## config.mk

```make
export PLATFORM = ihp-sg13g2
export DESIGN_NAME = game_counter_mc
export DESIGN_NICKNAME = d
export VERILOG_FILES = /design/src/rtl/game_counter_pkg.sv /design/src/rtl/game_counter_mc_score_tracker.sv /design/src/rtl/game_counter_mc.sv
export SDC_FILE = /design/constraint.sdc
export NUM_CORES = 1
export LEC_CHECK = 0
export BUFFER_PORTS_ARGS = -buffer_cell sg13g2_buf_2
export CAP_MARGIN = 20
export CORE_UTILIZATION = 30
export DETAILED_ROUTE_END_ITERATION = 7
export GPL_ROUTABILITY_DRIVEN = 0
export PLACE_DENSITY = 0.54
export SYNTH_ARGS = -nofsm -noshare
export SYNTH_HDL_FRONTEND = slang
export SYNTH_HIERARCHICAL = 1
export SYNTH_SLANG_ARGS = --single-unit
```

## constraint.sdc

```tcl
create_clock -name clk -period 2.36 [get_ports clk]
set_input_delay 0.708 -clock clk [delete_from_list [all_inputs] [get_ports clk]]
set_output_delay 0.708 -clock clk [all_outputs]
set_load 0.05 [all_outputs]
```

## src/rtl/game_counter_pkg.sv

```systemverilog
// Shared types for the game counter: host control modes, FSM states and the
// game-over "who" encoding.
package game_counter_pkg;

  typedef enum logic [1:0] {
    UP_SMALL = 2'b00,
    UP_LARGE = 2'b01,
    DN_SMALL = 2'b10,
    DN_LARGE = 2'b11
  } ctrl_mode_e;

  typedef enum logic [1:0] {
    IDLE = 2'b00,
    RUN  = 2'b01,
    OVER = 2'b10
  } state_e;

  typedef enum logic [1:0] {
    WHO_NONE   = 2'b00,
    WHO_LOSER  = 2'b01,
    WHO_WINNER = 2'b10
  } who_e;

endpackage

```

## src/rtl/game_counter_mc_score_tracker.sv

```systemverilog
// One side's score register. Clears on clr, increments on inc, and flags hit
// combinationally on the edge where the score is about to reach SCORE_LIMIT.
module score_tracker #(
  parameter int SCORE_W     = 4,
  parameter int SCORE_LIMIT = 15
) (
  input  logic               clk,
  input  logic               rst_l,
  input  logic               clr,
  input  logic               inc,
  output logic [SCORE_W-1:0] score,
  output logic               hit
);

  localparam logic [SCORE_W-1:0] LIMIT_V = SCORE_W'(SCORE_LIMIT);

  logic [SCORE_W-1:0] score_q;
  logic [SCORE_W-1:0] score_d;
  logic [SCORE_W-1:0] score_inc;

  assign score_inc = score_q + 1'b1;

  always_comb begin
    score_d = score_q;
    if (clr) begin
      score_d = '0;
    end else if (inc) begin
      score_d = score_inc;
    end
  end

  // Combinational so the FSM can move to OVER on the same edge as the increment.
  assign hit = inc && !clr && (score_inc == LIMIT_V);

  always_ff @(posedge clk or negedge rst_l) begin
    if (!rst_l) begin
      score_q <= '0;
    end else begin
      score_q <= score_d;
    end
  end

  assign score = score_q;

endmodule

```

## src/rtl/game_counter_mc.sv

```systemverilog
// Multi-mode up/down game counter with per-side scores and acknowledged game over.
// Define GAME_COUNTER_SAT_EN to make the counter saturate instead of wrapping.
module game_counter_mc
  import game_counter_pkg::*;
#(
  parameter int CNT_W       = 4,
  parameter int SCORE_W     = 4,
  parameter int SCORE_LIMIT = 15,
  parameter int STEP_SMALL  = 1,
  parameter int STEP_LARGE  = 2
) (
  input  logic               clk,
  input  logic               rst_l,
  input  logic [1:0]         ctrl,
  input  logic               en,
  input  logic               init,
  input  logic [CNT_W-1:0]   load_value,
  input  logic               ack,
  output logic [CNT_W-1:0]   count,
  output logic               loser,
  output logic               winner,
  output logic [SCORE_W-1:0] loser_score,
  output logic [SCORE_W-1:0] winner_score,
  output logic [1:0]         who,
  output logic               gameover
);

  localparam logic [CNT_W-1:0] CNT_MAX = {CNT_W{1'b1}};
  localparam logic [CNT_W-1:0] STEP_S  = CNT_W'(STEP_SMALL);
  localparam logic [CNT_W-1:0] STEP_L  = CNT_W'(STEP_LARGE);

  state_e           state_q, state_d;
  logic [CNT_W-1:0] count_q, count_d;
  logic             loser_q, loser_d;
  logic             winner_q, winner_d;
  who_e             who_q, who_d;
  logic             gameover_q, gameover_d;

  logic             loser_inc, winner_inc;
  logic             loser_hit, winner_hit;
  logic [CNT_W-1:0] step;
  logic             down;
  logic [CNT_W-1:0] count_step;

  always_comb begin
    step = STEP_S;
    down = 1'b0;
    case (ctrl_mode_e'(ctrl))
      UP_SMALL: begin step = STEP_S; down = 1'b0; end
      UP_LARGE: begin step = STEP_L; down = 1'b0; end
      DN_SMALL: begin step = STEP_S; down = 1'b1; end
      DN_LARGE: begin step = STEP_L; down = 1'b1; end
      default:  begin step = STEP_S; down = 1'b0; end
    endcase
`ifdef GAME_COUNTER_SAT_EN
    if (down) begin
      count_step = (count_q < step) ? '0 : count_q - step;
    end else begin
      count_step = (step > (CNT_MAX - count_q)) ? CNT_MAX : count_q + step;
    end
`else
    count_step = down ? count_q - step : count_q + step;
`endif
  end

  always_comb begin
    state_d    = state_q;
    count_d    = count_q;
    loser_d    = 1'b0;
    winner_d   = 1'b0;
    who_d      = who_q;
    gameover_d = gameover_q;
    loser_inc  = 1'b0;
    winner_inc = 1'b0;
    if (init) begin
      state_d    = RUN;
      count_d    = load_value;
      who_d      = WHO_NONE;
      gameover_d = 1'b0;
    end else begin
      case (state_q)
        RUN: begin
          if (en) begin
            // Detection looks at the count before this edge's update.
            loser_inc  = (count_q == '0);
            winner_inc = !loser_inc && (count_q == CNT_MAX);
            loser_d    = loser_inc;
            winner_d   = winner_inc;
            count_d    = count_step;
            if (loser_hit) begin
              state_d    = OVER;
              gameover_d = 1'b1;
              who_d      = WHO_LOSER;
            end else if (winner_hit) begin
              state_d    = OVER;
              gameover_d = 1'b1;
              who_d      = WHO_WINNER;
            end
          end
        end
        OVER: begin
          if (ack) begin
            state_d    = IDLE;
            gameover_d = 1'b0;
            who_d      = WHO_NONE;
          end
        end
        default: ;
      endcase
    end
  end

  always_ff @(posedge clk or negedge rst_l) begin
    if (!rst_l) begin
      state_q    <= IDLE;
      count_q    <= '0;
      loser_q    <= 1'b0;
      winner_q   <= 1'b0;
      who_q      <= WHO_NONE;
      gameover_q <= 1'b0;
    end else begin
      state_q    <= state_d;
      count_q    <= count_d;
      loser_q    <= loser_d;
      winner_q   <= winner_d;
      who_q      <= who_d;
      gameover_q <= gameover_d;
    end
  end

  score_tracker #(
    .SCORE_W    (SCORE_W),
    .SCORE_LIMIT(SCORE_LIMIT)
  ) u_loser_score (
    .clk  (clk),
    .rst_l(rst_l),
    .clr  (init),
    .inc  (loser_inc),
    .score(loser_score),
    .hit  (loser_hit)
  );

  score_tracker #(
    .SCORE_W    (SCORE_W),
    .SCORE_LIMIT(SCORE_LIMIT)
  ) u_winner_score (
    .clk  (clk),
    .rst_l(rst_l),
    .clr  (init),
    .inc  (winner_inc),
    .score(winner_score),
    .hit  (winner_hit)
  );

  assign count    = count_q;
  assign loser    = loser_q;
  assign winner   = winner_q;
  assign who      = who_q;
  assign gameover = gameover_q;

endmodule
```

==> results of run 1 <==
cell families (layout without fill, tap and decap cells):
| kind of cell | after synthesis | count (layout) | share of synthesized area |
|---|---|---|---|
| AO/OA/AOI/OAI | 10 | 10 | 0.05987 |
| flip-flops | 18 | 18 | 0.5198 |
| AND/OR/NAND/NOR | 51 | 51 | 0.2834 |
| buffers and inverters | 8 | 46 | 0.03209 |
| XOR/XNOR | 11 | 11 | 0.09412 |
| multiplexers | 1 | 1 | 0.01070 |
worst max-delay path, cell delays in order:
cell,delay (ns)
buf_2,0.06
nand3b_1,0.12
nor2_2,0.09
inv_1,0.07
nor2_1,0.19
nand4_1,0.15
nor3_1,0.16
or2_1,0.13
nand2b_1,0.09
a21o_1,0.13
routing by layer:
layer,track usage,vias up
Metal1,-,430
Metal2,0.1033,325
Metal3,0.05745,3
Metal4,0,0
Metal5,0,-
cell usage in the layout, fill, tap and decap left out:
cell / instances
xor2_1: 7
nor2_1: 12
or4_1: 1
inv_1: 8
buf_2: 27
nand3_1: 3
nor4_1: 2
nand3b_1: 3
a22oi_1: 1
a21oi_1: 1
buf_4: 5
a21o_1: 1
and2_1: 2
dfrbpq_1: 18
a21oi_2: 1
nor2b_1: 4
nand2b_1: 2
nor3_1: 3
and4_1: 2
nor2b_2: 1
mux2_1: 1
o21ai_1: 6
or2_1: 2
nor2_2: 1
and3_1: 1
xnor2_1: 4
buf_1: 6
nand2_1: 6
nand4_1: 6
flip-flops by register name (all words and copies together), names as in the netlist:
signal / cells
state_q: 2
loser: 1
count: 4
u_winner_score/score: 4
winner: 1
who: 2
u_loser_score/score: 4
through the flow:
step	utilization	power, mW
after global routing	0.3806	0.6829
after global placement	0.3650	0.5124
after detailed placement	0.3650	0.5130
after floorplan	-	0.4838
after CTS	0.3806	0.6638
final	0.3806	0.6572
cell type report:
class / count / area [um2] / share of cell area
inverter: 6 / 32.66 / 0.01596
clock inverter: 2 / 10.89 / 0.005319
clock buffer: 5 / 72.58 / 0.03546
timing repair buffer: 33 / 288.5 / 0.1410
sequential: 18 / 881.8 / 0.4309
multi-input combinational: 73 / 760.2 / 0.3715
power by group:
part	internal, mW	total [mW]	switching (mW)
combinational	0.0291	0.0740	0.0449
sequential	0.423	0.434	0.0113
clock	0.0802	0.149	0.0687
final timing paths:
check / end / slack, ns / cells after the start
max reg2reg: state_q[0] / 0.88 / 9
min reg2reg: who[0] / 0.31 / 2
max in group asynchronous: state_q[1] / 1.33 / 2
max: state_q[0] / 0.54 / 10
min in group asynchronous: u_winner_score/score[0] / 0.72 / 1
min: who[0] / 0.31 / 2
==> flow_metrics.env, run 1 <==
export IMPL_grt_pass1_wl_um=4982
export IMPL_hold_violations=0
export IMPL_wl_metal2_um=1955
export IMPL_dieWidth_um=110.2
export IMPL_hpwlAfterDp_um=2568
export IMPL_dr_wl_metal3_um=1307
export IMPL_cts_hold_buffers=0
export IMPL_htreeDepth=2
export IMPL_top_layer_used="Metal4"
export IMPL_nFillCells=365
export IMPL_drive_gt1_frac=0.2555
export IMPL_skew_ns=0.001832
export IMPL_end_kind="flip-flop"
export IMPL_via_per_inst=5.533
export IMPL_min_path_type="flip-flop to flip-flop"
export IMPL_synth_most_common_cell="dfrbpq_1"
export IMPL_taps=0
export IMPL_cts_buffers=5
export IMPL_synth_ff_type="dfrbpq_1"
export IMPL_cts_clk_slew_worst_paths_ns=0.04
export IMPL_min_period_ns=1.823
export IMPL_drv_fanout=0
export IMPL_worstMarginPinSlew_ns=0.2481
export IMPL_dp_worst_setup_slack_ns=0.3448
export IMPL_finalSetupViolCount=0
export IMPL_clockRootBuffer="buf_4"
export IMPL_ys_warnings_count=5
export IMPL_cts_buffer_depth=2
export IMPL_rows=19
export IMPL_critPathMaxFanout=6
export IMPL_syn_avg_cell_area_um2=17.14
export IMPL_ios=28
export IMPL_final_cells=137
export IMPL_drtAntennaViolNets=0
export IMPL_drv_cap=0
export IMPL_die_h_um=110.2
export IMPL_synth_top_area_share=0.5198
export IMPL_antenna_cells=0
export IMPL_syn_num_nets=110
export IMPL_critPathRequiredTime_ns=2.43
export IMPL_postLayoutCellArea_um2=2047
export IMPL_core_um2=5378
export IMPL_crit_arrival_ns=1.90
export IMPL_relSlewSlack=0.9010
export IMPL_rsz0062_at_grt="false"
export IMPL_grt_util_all_layers=0.03869
export IMPL_leakage_nw=213.0
export IMPL_powerDensity_nw_per_um2=321.1
export IMPL_post_drt_wl_per_cell_um=23.96
export IMPL_seq_area_frac_synth=0.5198
export IMPL_antenna_found_initial=0
export IMPL_cts_sinks=18
export IMPL_fin_setup_tns_ns=0
export IMPL_overflow=0
export IMPL_num_vias=758
export IMPL_synth_cell_types=28
export IMPL_syn_cell_area_um2=1696
export IMPL_cts_tree="built"
export IMPL_synth_top_area_cell="dfrbpq_1"
export IMPL_routed_wl_metal4_um=20
export IMPL_grt_max_degree=9
export IMPL_cts_setup_buffers=0
export IMPL_critical_path_class="input pin to flip-flop"
export IMPL_dpl_cell_area_um2=1963
export IMPL_dp_cells=130
export IMPL_clk_latency_ns=0.18
export IMPL_drv_slew=0
export IMPL_nNetsFinal=148
export IMPL_first_iter_violations=50
export IMPL_timing_rr_start="state_q[1]"
export IMPL_status="complete, no violations"
export IMPL_yosys_top_cells_count="dfrbpq_1, nor2_1, xor2_1"
export IMPL_ctsResizeCount=0
export IMPL_max_vdd_ir_drop_mv=2.439
export IMPL_postSynthCellCount=99
export IMPL_post_route_drc_count=0
export IMPL_first_pass_iters=4
export IMPL_dieArea_um2=12140
export IMPL_crit_path_start="en"
export IMPL_worstHoldStart="who[0]"
export IMPL_start_kind="input pin"
export IMPL_ys_ff_latch=18
export IMPL_area_growth_pct=20.64
export IMPL_start_util=0.3155
export IMPL_holdWs_ns=0.3127
export IMPL_fin_ws_ns=0.5369
export IMPL_synthTopCellsByArea="dfrbpq_1, xor2_1, nor2_1, nand4_1, xnor2_1"
export IMPL_fmax_mhz=548.5
export IMPL_timing_final_crit_share=0.7725
export IMPL_grt_pass1_vias=800
export IMPL_numPortBuffers=27
export IMPL_drt_total_wl_um=3283
(Power assumes the default switching activity.)
==> inputs of run 2 (changes only) <==
--- a/config.mk
+++ b/config.mk
@@ -10,7 +10,7 @@
 export CORE_UTILIZATION = 30
 export DETAILED_ROUTE_END_ITERATION = 7
 export GPL_ROUTABILITY_DRIVEN = 0
-export PLACE_DENSITY = 0.54
+export PLACE_DENSITY = 0.56
 export SYNTH_ARGS = -nofsm -noshare
 export SYNTH_HDL_FRONTEND = slang
 export SYNTH_HIERARCHICAL = 1
==> constraint.sdc (replaced) <==
create_clock -name clk -period 1.53 [get_ports clk]
set_input_delay 0.459 -clock clk [delete_from_list [all_inputs] [get_ports clk]]
set_output_delay 0.459 -clock clk [all_outputs]
set_load 0.05 [all_outputs]
==> run 2 against run 1 <==
Net effect:
- design area is 3.4% higher
- sequential power is 54% higher
- largest cell class unchanged
- non-clock buffer count rose by 8
- combinational power increased by 57%
- utilization is 1.3 points higher
- sequential share of layout area decreased by 1.4 points
- register-to-register slack got worse by 0.63 ns
- clock-buffer cell count unchanged
- die area is the same
- worst hold slack worse by 0.0025 ns
- clock power up 55%
- critical endpoint is now who[0]
- highest routed layer unchanged
==> flow_metrics.env, run 2 (same netlist as run 1, synthesis figures left out) <==
export IMPL_drt_total_wl_um=3224
export IMPL_skew_ns=0.007034
export IMPL_drive_gt1_frac=0.2552
export IMPL_grt_pass1_wl_um=5277
export IMPL_post_route_drc_count=0
export IMPL_r2r_cells=9
export IMPL_grt_pass1_vias=849
export IMPL_ios=28
export IMPL_first_pass_iters=4
export IMPL_status="complete, no violations"
export IMPL_hpwlAfterDp_um=2608
export IMPL_die_h_um=110.2
export IMPL_htreeDepth=2
export IMPL_reg2reg_to="who[0]"
export IMPL_critPathRequiredTime_ns=1.60
export IMPL_clk_latency_ns=0.19
export IMPL_grt_max_degree=8
export IMPL_dpl_cell_area_um2=2032
export IMPL_antenna_found_initial=0
export IMPL_cts_clk_slew_worst_paths_ns=0.04
export IMPL_area_growth_pct=24.71
export IMPL_critPathMaxFanout=3
export IMPL_ctsResizeCount=0
export IMPL_relSlewSlack=0.9216
export IMPL_dp_cells=138
export IMPL_hold_violations=0
export IMPL_mostFrequentLayoutCells="buf_2, dfrbpq_1, buf_1"
export IMPL_cts_buffers=5
export IMPL_min_path_type="flip-flop to flip-flop"
export IMPL_numPortBuffers=27
export IMPL_cts_setup_buffers=0
export IMPL_num_vias=803
export IMPL_end_kind="flip-flop"
export IMPL_dieArea_um2=12140
export IMPL_start_kind="input pin"
export IMPL_antenna_cells=0
export IMPL_min_to="who[0]"
export IMPL_cts_sinks=18
export IMPL_overflow=0
export IMPL_nNetsFinal=156
export IMPL_critical_path_class="input pin to flip-flop"
export IMPL_postLayoutCellArea_um2=2116
export IMPL_drv_fanout=0
export IMPL_max_vdd_ir_drop_mv=2.062
export IMPL_worstHoldStart="who[0]"
export IMPL_min_delay_path_depth=2
export IMPL_start_util=0.3155
export IMPL_drv_cap=0
export IMPL_timing_final_crit_share=0.8902
export IMPL_via_per_inst=5.538
export IMPL_fin_util=0.3934
export IMPL_final_common_cell="buf_2"
export IMPL_leakage_nw=211.3
export IMPL_min_period_ns=1.362
export IMPL_worstMarginPinSlew_ns=0.1967
export IMPL_rows=19
export IMPL_drtAntennaViolNets=0
export IMPL_final_cells=145
export IMPL_clockRootBuffer="buf_4"
export IMPL_crit_arrival_ns=1.43
export IMPL_r2r_slack_ns=0.25
export IMPL_timing_rr_start="state_q[1]"
export IMPL_rsz0062_at_grt="false"
export IMPL_powerDensity_nw_per_um2=479.8
export IMPL_drv_slew=0
export IMPL_grt_util_all_layers=0.04021
export IMPL_first_iter_violations=42
export IMPL_fmax_mhz=734.2
export IMPL_cts_buffer_depth=2
export IMPL_finalSetupViolCount=0
export IMPL_cts_tree="built"
export IMPL_taps=0
export IMPL_post_drt_wl_per_cell_um=22.23
export IMPL_fin_setup_tns_ns=0
export IMPL_core_um2=5378
export IMPL_cts_hold_buffers=0
export IMPL_dieWidth_um=110.2
run 2: cell types whose count changed in the layout (fill, tap and decap cells not counted), sizes merged:
cell / before / now
buf: 38 / 46
run 2: metrics by stage:
stage | total power [mW] | worst slack (ns) | hold WS, ns
after global placement | 0.7922 | -0.02515 | 0.3037
final | 1.015 | 0.1681 | 0.3102
after floorplan | 0.7466 | 0.009560 | 0.3078
after CTS | 1.023 | 0.1645 | 0.3191
after detailed placement | 0.7925 | -0.02618 | 0.2997
after global routing | 1.056 | 0.07923 | 0.3551
run 2: final cells by class:
| type | count | area (um2) |
|---|---|---|
| clock buffers | 5 | 72.58 |
| clock inverters | 2 | 10.89 |
| fillers | 350 | 3262 |
| inverters | 6 | 32.66 |
| multi-input cells | 73 | 771.1 |
| flip-flops and latches | 18 | 881.8 |
| repair buffers | 41 | 346.6 |
run 2: worst max path at each step:
stage / from / cells past startpoint / slack [ns] / end
global placement: en / 10 / -0.03 / who[0]
CTS: en / 10 / 0.16 / who[0]
global route: en / 10 / 0.08 / who[0]
finish: en / 10 / 0.17 / who[0]
detailed placement: en / 9 / -0.03 / state_q[0]
floorplan: en / 9 / 0.01 / state_q[0]
run 2: critical path, stage by stage:
cell and delay [ns]:
buf_2 0.06, nand3b_1 0.12, nor2_2 0.09, and2_1 0.11, nand4_1 0.11, nor3_1 0.14, or2_1 0.13, nand2b_1 0.08
nand4_1 0.06, o21ai_1 0.05
run 2: report_power, final:
part	total, mW	switching, mW	internal (mW)
logic	0.116	0.0688	0.0468
registers	0.669	0.0170	0.652
clock network	0.231	0.107	0.124
run 2: per-layer routing:
layer   routed length, um  GRT usage  part of all wire
Metal2               2042     0.1207              0.63
Metal3               1161    0.04979              0.36
Metal4                 20          0            0.0062
Metal5                  0          0                 0
==> inputs of run 3 (changes only) <==
--- a/config.mk
+++ b/config.mk
@@ -11,6 +11,7 @@
 export DETAILED_ROUTE_END_ITERATION = 7
 export GPL_ROUTABILITY_DRIVEN = 0
 export PLACE_DENSITY = 0.56
+export SETUP_SLACK_MARGIN = 0.4
 export SYNTH_ARGS = -nofsm -noshare
 export SYNTH_HDL_FRONTEND = slang
 export SYNTH_HIERARCHICAL = 1
==> run 3 against run 2 <==
Net effect:
- sequential power barely moved
- clock power barely moved
- worst hold slack got worse by 0.0066 ns
- non-clock buffer count rose by 8
- via count rose by 6.6%
- routed wire length grew 7.3%
- global-route usage grew 0.20 points
- critical endpoint is now state_q[0]
- register-to-register slack gained 0.06 ns
- combinational power is 9% higher
==> flow_metrics.env, run 3 (same netlist as run 1, synthesis figures left out) <==
export IMPL_status="complete, no violations"
export IMPL_timing_final_crit_share=0.8443
export IMPL_antenna_found_initial=0
export IMPL_first_pass_iters=3
export IMPL_fmax_mhz=774.1
export IMPL_fin_ws_ns=0.2382
export IMPL_dp_worst_setup_slack_ns=-0.03055
export IMPL_overflow=0
export IMPL_post_drt_wl_per_cell_um=22.61
export IMPL_regArea_um2=881.8
export IMPL_skew_ns=0.003228
export IMPL_area_growth_pct=33.90
export IMPL_max_vdd_ir_drop_mv=1.903
export IMPL_grt_pass1_wl_um=5544
export IMPL_drtAntennaViolNets=0
export IMPL_post_route_drc_count=0
export IMPL_cts_sinks=18
export IMPL_leakage_nw=206.5
export IMPL_die_h_um=110.2
export IMPL_cts_tree="built"
export IMPL_metal3_usage=0.05274
export IMPL_powerDensity_nw_per_um2=453.2
export IMPL_via_per_inst=5.595
export IMPL_nFillCells=334
export IMPL_final_common_cell="buf_2"
export IMPL_ios=28
export IMPL_grt_util_all_layers=0.04217
export IMPL_rsz0062_at_grt="true"
export IMPL_min_path_type="flip-flop to flip-flop"
export IMPL_end_kind="flip-flop"
export IMPL_numPortBuffers=27
export IMPL_holdWs_ns=0.3036
export IMPL_dieArea_um2=12140
export IMPL_grt_pass1_vias=877
export IMPL_finalSetupViolCount=0
export IMPL_postLayoutCellArea_um2=2272
export IMPL_hpwlAfterDp_um=2657
export IMPL_critical_path_class="input pin to flip-flop"
export IMPL_num_vias=856
export IMPL_critPathRequiredTime_ns=1.61
export IMPL_htreeDepth=2
export IMPL_drv_fanout=0
export IMPL_start_kind="input pin"
export IMPL_metal4_usage=0
export IMPL_nNetsFinal=164
export IMPL_cts_buffers=5
export IMPL_hold_violations=0
export IMPL_core_um2=5378
export IMPL_finalPower_mw=1.029
export IMPL_drive_gt1_frac=0.3203
export IMPL_cts_clk_slew_worst_paths_ns=0.04
export IMPL_fin_setup_tns_ns=0
export IMPL_dieWidth_um=110.2
export IMPL_relSlewSlack=0.9041
export IMPL_rows=19
export IMPL_multi_input_area_um2=794.7
export IMPL_dpl_cell_area_um2=2054
export IMPL_crit_arrival_ns=1.37
export IMPL_min_period_ns=1.292
export IMPL_critPathMaxFanout=3
export IMPL_first_iter_violations=54
export IMPL_antenna_cells=0
export IMPL_cts_hold_buffers=0
export IMPL_clk_latency_ns=0.19
export IMPL_drv_cap=0
export IMPL_grt_util_metal2=0.1259
export IMPL_grt_busiest_layer="Metal2"
export IMPL_cts_buffer_depth=2
export IMPL_drv_slew=0
export IMPL_start_util=0.3155
export IMPL_clockRootBuffer="buf_4"
export IMPL_grt_max_degree=9
export IMPL_mostFrequentLayoutCells="buf_2, dfrbpq_1, buf_1"
export IMPL_r2r_slack_ns=0.31
export IMPL_worstMarginPinSlew_ns=0.2404
export IMPL_drt_total_wl_um=3460
export IMPL_taps=0
## run 3: final timing paths
| kind | start | endpoint | depth (start not counted) |
|---|---|---|---|
| max | en | state_q[0] | 9 |
| min | who[0] | who[0] | 2 |
| max reg2reg | state_q[1] | state_q[0] | 8 |
| min reg2reg | who[0] | who[0] | 2 |
| max in group asynchronous | rst_l | u_loser_score/score[3] | 2 |
| min in group asynchronous | rst_l | state_q[0] | 1 |
## run 3: power by group
part	switching [mW]	internal (mW)
clock	0.109	0.124
sequential	0.0172	0.652
combinational	0.0714	0.0556
## run 3: worst max-delay path, cell delays in order
cell	delay (ns)
buf_16	0.05
nand3b_1	0.11
nor2_2	0.10
and2_2	0.12
nand4_1	0.10
nor3_2	0.11
or2_1	0.12
nand2b_1	0.09
a21o_1	0.12
## run 3: what timing repair did
action,in CTS,in global routing
setup endpoints to repair,12,17
setup buffers,4,3
pin swaps,12,5
gates resized for setup,6,8
## run 3: through the flow
stage / cells / util
after detailed placement: 139 / 0.3819
after CTS: 150 / 0.4076
after floorplan: 99 / -
final: 153 / 0.4224
after global placement: 139 / 0.3819
after global routing: 153 / 0.4224
## run 3: final cells by class
cell class                 count  share of cell area
sequential                    18              0.3882
inverter                       6             0.01518
clock inverter                 2            0.004792
timing repair buffer          49              0.2101
clock buffer                   5             0.03195
multi-input combinational     73              0.3498
## run 3: metal layers
layer | share of wire | routed length (um)
Metal2 | 0.63 | 2188
Metal3 | 0.36 | 1255
Metal4 | 0.0049 | 17
Metal5 | 0 | 0
